**src/rtl/seq_serial_adder.sv**
```systemverilog
// Multi-cycle add/subtract unit: processes DIGIT bits per clock with one carry
// flip-flop behind a start/busy/done handshake.
module seq_serial_adder #(
  parameter int WIDTH  = 8,
  parameter int DIGIT  = 1,
  parameter int SIGNED = 0
) (
  input  logic             clk,
  input  logic             rst_n,
  input  logic             start,
  input  logic [WIDTH-1:0] a,
  input  logic [WIDTH-1:0] b,
  input  logic             cin,
  input  logic             sub,
  output logic             busy,
  output logic             done,
  output logic [WIDTH-1:0] s,
  output logic             cout,
  output logic             ovf
);

  // state | meaning
  // IDLE  | waiting for start
  // RUN   | one digit per clock, N clocks
  // DONE  | results just updated; start here chains the next operation
  typedef enum logic [1:0] {IDLE, RUN, DONE} state_t;

  localparam int N  = WIDTH / DIGIT;
  localparam int CW = $clog2(N + 1);

  state_t           state, state_nxt;
  logic             load, step, last;
  logic [WIDTH-1:0] areg, breg, psum, psum_nxt;
  logic             carry, sub_q, cin_msb;
  logic [CW-1:0]    cnt;
  logic [DIGIT:0]   dsum;

  assign dsum = {1'b0, areg[DIGIT-1:0]} + {1'b0, breg[DIGIT-1:0]} + {{DIGIT{1'b0}}, carry};
  assign last = (cnt == CW'(N - 1));

  // Carry into the top bit of the digit, recovered from that bit's sum and operands.
  assign cin_msb = dsum[DIGIT-1] ^ areg[DIGIT-1] ^ breg[DIGIT-1];

  generate
    if (DIGIT == WIDTH) begin : g_single
      assign psum_nxt = dsum[DIGIT-1:0];
    end else begin : g_multi
      assign psum_nxt = {dsum[DIGIT-1:0], psum[WIDTH-1:DIGIT]};
    end
  endgenerate

  always_comb begin
    state_nxt = state;
    load      = 1'b0;
    step      = 1'b0;
    busy      = 1'b0;
    done      = 1'b0;
    case (state)
      IDLE: begin
        if (start) begin
          load      = 1'b1;
          state_nxt = RUN;
        end
      end
      RUN: begin
        busy = 1'b1;
        step = 1'b1;
        if (last) state_nxt = DONE;
      end
      DONE: begin
        done = 1'b1;
        if (start) begin
          load      = 1'b1;
          state_nxt = RUN;
        end else begin
          state_nxt = IDLE;
        end
      end
      default: state_nxt = IDLE;
    endcase
  end

  always_ff @(posedge clk) begin
    if (!rst_n) begin
      state <= IDLE;
      areg  <= '0;
      breg  <= '0;
      psum  <= '0;
      carry <= 1'b0;
      sub_q <= 1'b0;
      cnt   <= '0;
      s     <= '0;
      cout  <= 1'b0;
      ovf   <= 1'b0;
    end else begin
      state <= state_nxt;
      if (load) begin
        areg  <= a;
        breg  <= sub ? ~b : b;
        carry <= sub ? ~cin : cin;
        sub_q <= sub;
        cnt   <= '0;
      end else if (step) begin
        carry <= dsum[DIGIT];
        psum  <= psum_nxt;
        areg  <= areg >> DIGIT;
        breg  <= breg >> DIGIT;
        cnt   <= cnt + CW'(1);
        if (last) begin
          s    <= psum_nxt;
          cout <= sub_q ^ dsum[DIGIT];
          ovf  <= (SIGNED != 0) ? (cin_msb ^ dsum[DIGIT]) : (sub_q ^ dsum[DIGIT]);
        end
      end
    end
  end

endmodule

```
**config.mk**
```make
export PLATFORM = ihp-sg13g2
export DESIGN_NAME = seq_serial_adder
export DESIGN_NICKNAME = d
export VERILOG_FILES = /design/src/rtl/seq_serial_adder.sv
export SDC_FILE = /design/constraint.sdc
export NUM_CORES = 1
export LEC_CHECK = 0
export BUFFER_PORTS_ARGS = -buffer_cell sg13g2_buf_2
export CAP_MARGIN = 0
export CORE_AREA = 20 20 140 143
export DETAILED_ROUTE_END_ITERATION = 8
export DIE_AREA = 0 0 160 163
export PLACE_DENSITY_LB_ADDON = 0.12
export REMOVE_ABC_BUFFERS = 1
export SLEW_MARGIN = 20
export SYNTH_ARGS = -nofsm -noshare
export SYNTH_HDL_FRONTEND = slang
export SYNTH_SLANG_ARGS = --single-unit
```
**constraint.sdc**
```tcl
create_clock -name clk -period 1.2 [get_ports clk]
set_clock_uncertainty 0.15 [all_clocks]
set_input_delay 0 -clock clk [delete_from_list [all_inputs] [get_ports clk]]
set_output_delay 0 -clock clk [all_outputs]
set_load 0.01 [all_outputs]
```
Word-level counts from Yosys, hierarchy flattened
Index checks and enable logic that the tools add are counted.
{ "totals": {"romBits": 0, "latchBits": 0, "mem_bits_rw": 0, "ff_bits": 41, "mem_count": 0} }
{ "op_classes": {"eq_ne": 5, "add_sub_neg": 3, "shifts": 0, "muxes": 16, "magnitude_cmp": 0, "reduce_logical": 7, "multipliers": 0, "n_bitwise": 5, "div": 0} }
{ "op_table": {"columns": ["cell", "count"], "rows": [
  ["8-bit 2-to-1 mux", 5],
  ["1-bit 2-to-1 mux", 8],
  ["8-bit NOT", 1],
  ["2-bit case mux with 3 select lines", 1],
  ["4-bit by 1-bit adder with 4-bit output (second input constant)", 1],
  ["4-bit by 3-bit == test with 1-bit output (second input constant)", 1],
  ["2-bit 2-to-1 mux", 2],
  ["2-bit inequality test (second input constant)", 2],
  ["2-bit AND reduction", 2],
  ["2-bit OR reduction", 2],
  ["1-bit NOT", 3],
  ["3-bit AND reduction", 1],
  ["1-bit by 1-bit adder with 2-bit output", 1],
  ["2-bit by 1-bit adder with 2-bit output", 1],
  ["2-bit by 1-bit == test with 1-bit output (second input constant)", 1],
  ["2-bit == test (second input constant)", 1],
  ["2-bit zero test", 1],
  ["2-bit nonzero test", 1],
  ["1-bit bitwise XOR", 1]
]} }

Depth between registers and ports, before layout
Gate-level depths: netlist of run 1.
{ "logic_depth": {"ltp_word": 5, "depth_mapped": 7, "mapped_depth_nobuf": 5} }

Worst setup path after synthesis of run 1
OpenSTA, ideal clock, no wires.
{ "synth_timing": {"kind": "flip-flop to flip-flop", "from": "register state[0]", "to": "register s[1]", "t_required_ps": 927, "path_stages_with_launch": 7, "path_buffers": 2, "path_slack_ps": 140, "synth_period_minus_slack_ps": 1060, "t_arrival_ps": 787, "cell_sequence": "dfrbpq_1 -> nand2b_1 -> buf_4 -> nor3_2 -> buf_8 -> nand2_2 -> a21oi_2"} }
{ "synth_between": {"elab_chain_cells": 5, "elab_cells_between_ends": 8, "classes_between": "2 x eq/ne; 2 x mux; 1 x bitwise; 3 x reduce/logical"} }
{ "synth_rtl": {"columns": ["item", "line_no", "source"], "rows": [
  ["start, declared", "31", "state_t state, state_nxt;"],
  ["start signal, assigned", "96", "state <= state_nxt;"],
  ["2-bit == test or 2-bit zero test (tied branches)", "58", "case (state)"],
  ["2-bit OR reduction (no line)", null, null],
  ["1-bit 2-to-1 mux", null, null],
  ["1-bit NOT (no line)", null, null],
  ["3-bit AND reduction (no line) (*)", null, null],
  ["end signal, assigned", "110", "s <= psum_nxt;"],
  ["end, declared", "17", "output logic [WIDTH-1:0] s,"]
]} }
Every way passes the cells marked *; elsewhere a longest branch is shown, timed or not.
A chain may end at the register's enable or synchronous reset.

Worst setup path after layout of run 1
{ "layout_timing": {"from": "input port sub", "to": "register breg[5]"} }
{ "layout_between": {"elab_chain_cells": 2} }
{ "layout_rtl": {"columns": ["item", "line_no", "source"], "rows": [
  ["start, declared", "14", "input logic sub,"],
  ["8-bit 2-to-1 mux", "99", "breg <= sub ? ~b : b;"],
  ["8-bit 2-to-1 mux", "97", "if (load) begin"],
  ["end signal, assigned", "99", null],
  ["end signal, assigned", "107", "breg <= breg >> DIGIT;"],
  ["end, declared", "33", "logic [WIDTH-1:0] areg, breg, psum, psum_nxt;"]
]} }
Every way passes these cells.

==> results of run 1 <==
per-stage QoR:
stage / TNS [ns] / utilization, % / total power (W) / worst slack, ns / cell area (µm²)
3_3_place_gp: 0 / 29.3 / 0.00212 / 0.0537 / 4110
4_1_cts: 0 / 33.3 / 0.00277 / 0.0156 / 4670
3_5_place_dp: 0 / 29.3 / 0.00212 / 0.0224 / 4110
2_1_floorplan: -6.65 / - / 0.00203 / -0.321 / 3640
5_1_grt: -0.0364 / 33.5 / 0.00285 / -0.0145 / 4690
6_report: 0 / 33.5 / 0.00272 / 0.0386 / 4690
Yosys cell counts:
library cell,count,area [µm²]
a21o_1,1,12.7
a21oi_1,21,191
a21oi_2,8,116
a22oi_1,11,119
and2_1,1,9.07
buf_1,10,72.6
buf_2,2,18.1
buf_4,1,14.5
buf_8,1,23.6
dfrbpq_1,40,1960
inv_1,2,10.9
nand2_1,29,210
nand2_2,8,87.1
nand2b_1,11,99.8
nand4_1,1,10.9
nor2_1,18,131
nor2b_1,2,18.1
nor3_1,5,45.4
nor3_2,1,16.3
o21ai_1,9,81.6
tiehi,1,7.26
xnor2_1,5,72.6
xor2_1,11,160
power by group:
group	internal, W	switching, W
clock network	0.000275	0.000289
logic	0.000136	0.000128
registers	0.00187	0.0000225
critical path: cells and delay by family:
family / cells / cell delay, ns
buf+inv: 3 / 0.86
xor+xnor: 1 / 0.11
compound gates: 2 / 0.15
routing by layer:
metal	part of all wire (%)	vias to the layer above	routed length (µm)
Metal4	0.90	0	57
Metal5	0	-	0
Metal1	-	895	-
Metal3	46	9	2920
Metal2	53	656	3330
cells by family (layout without fill, tap and decap cells):
| group | Yosys count | in the layout |
|---|---|---|
| other | 1 | 40 |
| buffers and inverters | 16 | 94 |
| flip-flops | 40 | 40 |
| AND/OR/NAND/NOR | 76 | 76 |
| AO/OA/AOI/OAI | 50 | 50 |
| XOR/XNOR | 16 | 16 |
flip-flops by register name, summed over array words and instances (netlist names):
name / cells
breg: 8
carry: 1
s: 8
cnt: 4
psum: 7
areg: 8
sub_q: 1
ovf: 1
state: 2
path summary, 6_finish.rpt:
kind              endpoint  slack [ns]  depth (start not counted)
setup / recovery   breg[5]        0.04                          6
hold / removal        s[0]        0.15                          2
setup reg to reg      s[2]        0.06                          5
hold reg to reg       s[0]        0.15                          2
area by class of cell:
type                    count  area share (%)
inverters                   2           0.271
clock buffers               9            2.78
repair buffers             83            19.5
flip-flops and latches     40            41.8
tie cells                  40            6.19
multi-input cells         142            29.5
timing repair:
| action | 4_1_cts | 5_1_grt |
|---|---|---|
| resized for setup | 1 | 5 |
| hold buffers | 26 | 0 |
| setup buffers | 0 | 1 |
| setup endpoints to repair | 1 | 17 |
| hold endpoints to repair | 23 | 0 |
| pin swaps | 0 | 1 |
==> flow_summary.yaml, run 1 <==
detailed_routing:
  vias_per_cell: 4.94
  drtAntennaViolNets: 0
  drt_iter0_drc: 30
  num_vias: 1560
  finalWirelength_mm: 6.31
  wl_per_cell_um: 20.0
  route.detailed.drc: 0
  drt-pass1-iter-count: 4
floorplan:
  taps: 0
  die_x_um: 160
  core_um2: 14000
  design.portCount: 33
  rows: 31
  dieArea_um2: 26100
  start_util_pct: 24.9
  die_h_um: 163
global_route:
  grt_max_degree: 9
  grtUsagemetal3_pct: 5.98
  busiest_layer: "Metal2"
  grt.overflow.total: 0
  metal4_usage_pct: 0
  grt_pass1_vias: 1726
  groute.usage.overall_pct: 3.55
  grt_pass1_wl_mm: 10.4
  antenna_found_initial: 0
  metal2_usage_pct: 8.54
min_path:
  hp-start: "psum[1]"
  hold_path_class: "reg2reg"
critical_path:
  path_cells: "dlygate4sd3_1 -> buf_4 -> xor2_1 -> dlygate4sd3_1 -> a22oi_1 -> a21oi_1"
  crit_fanout: 7
  critPathMaxStageDelay_ns: 0.39
  cp_common_cell: "dlygate4sd3_1"
  worstSetupStartpointType: "primary input"
  critPathSlowestCell: "dlygate4sd3_1"
  crit_path_start: "sub"
  endpoint_kind: "flip-flop"
  cp_data_required_time_ns: 1.15
  arrival_ns: 1.11
  critPathKind: "in2reg"
  rr_startpoint: "state[0]"
run_status:
  outcome: "completed"
clocking:
  clk_pin_slew_worst_paths_ns: 0.04
  clk_latency_ns: 0.22
  cts_root_buf: "buf_4"
  cts_tree: "done"
  cts.sinks: 40
  cts_buffers: 9
  htreeDepth: 3
  cts.path.max_buffers: 2
sta:
  max_freq_ghz: 0.861
  relSlewSlack_pct: 90.5
  drv_fanout: 0
  tightest_slew_ns: 0.238
  rsz0062_at_grt: "true"
  holdWs_ns: 0.150
  post-route-period-util_pct: 96.8
  slew_viol_final: 0
  fin_crit_ns: 1.16
  hold_viol_final: 0
  setup_viol: 0
logic_synthesis:
  synth-simple-area-share_pct: 18.0
  syn_area_um2: 3490
  synth_xor_area_share_pct: 6.66
  synth-compound-area-share_pct: 14.9
  synth_comb_area_leader: "simple AND/OR/NAND/NOR gates"
  ys_warn_count: 1
  avgSynthCellArea_um2: 17.5
  syn_inst: 199
  ys_types: 23
  ys_seq_area_share_pct: 56.2
  synthMuxAreaShare_pct: 0
  ys_ff_latch: 40
placed_design:
  place.gp.congestion: 0.501
  io_buffers: 32
  dp_cells: 280
  dp_hpwl_mm: 4.81
finish:
  fin_nets: 339
  seqCellArea_um2: 1960
  final_cell_mix: "dfrbpq_1 (40), tiehi (40), buf_2 (34)"
  num_antenna_cells: 0
  nFillCells: 924
  multi_input_area_um2: 1380
  syn2layout_area_growth_pct: 34.5
  stdcell_count: 316
  drive_above_1_share_pct: 20.3
power_and_ir_drop:
  pwr_density_cell_nw_per_um2: 580
  leakage_nw: 602
  vdd_drop_max_uv: 6870
job:
  cap_violations: 0
Power figures use the tool's default switching activity.
==> inputs of run 2 (changes only) <==
--- a/config.mk
+++ b/config.mk
@@ -7,6 +7,8 @@
 export LEC_CHECK = 0
 export BUFFER_PORTS_ARGS = -buffer_cell sg13g2_buf_2
 export CAP_MARGIN = 0
+export CELL_PAD_IN_SITES_DETAIL_PLACEMENT = 0
+export CELL_PAD_IN_SITES_GLOBAL_PLACEMENT = 1
 export CORE_AREA = 20 20 140 143
 export DETAILED_ROUTE_END_ITERATION = 8
 export DIE_AREA = 0 0 160 163
==> flow_summary.yaml, run 2 (synthesis results as in run 1) <==
run_status:
  outcome: "completed"
critical_path:
  arrival_ns: 1.05
  crit_fanout: 5
  worstSetupStartpointType: "flip-flop"
  critPathKind: "reg2reg"
  rr_worst_depth: 5
  r2r_end: "s[3]"
  r2r_slack_ns: 0.1
  endpoint_kind: "flip-flop"
  rr_startpoint: "state[1]"
  cp_data_required_time_ns: 1.15
detailed_routing:
  drtAntennaViolNets: 0
  num_vias: 1515
  finalWirelength_mm: 6.25
  drt_iter0_drc: 43
  vias_per_cell: 4.89
  drt-pass1-iter-count: 4
  wl_per_cell_um: 20.2
  route.detailed.drc: 0
clocking:
  cts_tree: "done"
  cts.path.max_buffers: 2
  postCtsSetupBuffers: 0
  cts.sinks: 40
  htreeDepth: 3
  clk_latency_ns: 0.23
  clk_pin_slew_worst_paths_ns: 0.04
  cts_root_buf: "buf_4"
  cts_buffers: 9
finish:
  final_util_pct: 33.0
  seqCellArea_um2: 1960
  stdcell_count: 310
  syn2layout_area_growth_pct: 32.6
  multi_input_area_um2: 1390
  final_cell_mix: "dfrbpq_1 (40), tiehi (40), buf_2 (39)"
  fin_nets: 333
  fin_area_um2: 4620
  nFillCells: 927
  num_antenna_cells: 0
  drive_above_1_share_pct: 22.3
  reg_top3: "areg: 8 flops, breg: 8 flops, s: 8 flops"
sta:
  fin_tns_setup_ns: 0
  post-route-period-util_pct: 91.7
  max_freq_ghz: 0.909
  setup_viol: 0
  tightest_slew_ns: 0.233
  slew_viol_final: 0
  hold_viol_final: 0
  drv_fanout: 0
  rsz0062_at_grt: "false"
  fin_crit_ns: 1.10
  relSlewSlack_pct: 90.7
  worst_slack_ns: 0.100
power_and_ir_drop:
  leakage_nw: 606
  vdd_drop_max_uv: 6070
  pwr_density_cell_nw_per_um2: 587
placed_design:
  dp_cells: 282
  place.gp.congestion: 0.490
  dp_hpwl_mm: 4.73
  place_ws_ns: 0.0148
  placed_cell_area_um2: 4160
  io_buffers: 32
global_route:
  groute.usage.overall_pct: 3.46
  grt_pass1_vias: 1693
  grt.overflow.total: 0
  grt_max_degree: 9
  antenna_found_initial: 0
  grt_pass1_wl_mm: 10.1
floorplan:
  die_h_um: 163
  die_x_um: 160
  design.portCount: 33
  rows: 31
  dieArea_um2: 26100
  taps: 0
  core_um2: 14000
  start_util_pct: 24.9
min_path:
  hold_path_class: "reg2reg"
  whs_path_depth: 2
  holdPathEnd: "s[0]"
  hp-start: "psum[1]"
job:
  cap_violations: 0
## run 2: changes by cell type in the layout (fill, tap and decap cells not counted)
cell,delta
nand2b_1,-1
nand2_1,+1
buf_8,+2
nand2b_2,+1
buf_4,-2
buf_1,-5
dlygate4sd3_1,-6
buf_2,+5
nand2_2,-1
## run 2: how the worst max path moves through the flow
stage,startpoint,to,slack (ns),depth (start not counted)
finish,state[1],s[3],0.1,5
global route,state[0],s[7],0.009,5
CTS,state[0],s[3],0.02,5
detailed placement,state[0],breg[6],0.01,5
global placement,state[0],breg[4],0.06,5
floorplan,state[0],areg[7],-0.32,5
## run 2: metal layers
metal   part of all wire, %  track usage [%]  vias up  wire length (µm)
Metal1                    -                -      880                 -
Metal2                   54             8.03      633              3360
Metal3                   46             6.03        2              2890
Metal4                0.096                0        0                 6
Metal5                    0                0        -                 0
## run 2: stage by stage
| stage | total power [W] | hold WS, ns |
|---|---|---|
| finish | 0.00272 | 0.144 |
| global placement | 0.00212 | 0.0528 |
| global route | 0.00283 | 0.165 |
| CTS | 0.00275 | 0.149 |
| floorplan | 0.00203 | -0.0635 |
| detailed placement | 0.00212 | 0.0521 |
## run 2: where the power goes
group / internal [W] / switching [W] / total (W)
clock: 0.000275 / 0.000305 / 0.000580
combinational: 0.000116 / 0.000125 / 0.000241
sequential: 0.00187 / 0.0000222 / 0.00189
total: 0.00226 / 0.000452 / 0.00272
## run 2: final cells by class
class,count,area share (%)
repair buffers,77,18.2
flip-flops and latches,40,42.4
tie cells,40,6.28
inverters,2,0.275
clock buffers,9,2.83
multi-input cells,142,30.0
## run 2: repair_timing
action / 4_1_cts / 5_1_grt
gates resized for setup: 3 / 2
endpoints found under the hold margin: 25 / 0
pin swaps: 0 / 0
setup endpoints to repair: 6 / 24
hold buffers: 20 / 0
## run 2: critical path, stage by stage (launching register included)
cell	delay [ns]
dfrbpq_1	0.18
nand2b_2	0.13
nor3_2	0.23
buf_2	0.15
nand2b_1	0.08
a21oi_2	0.05
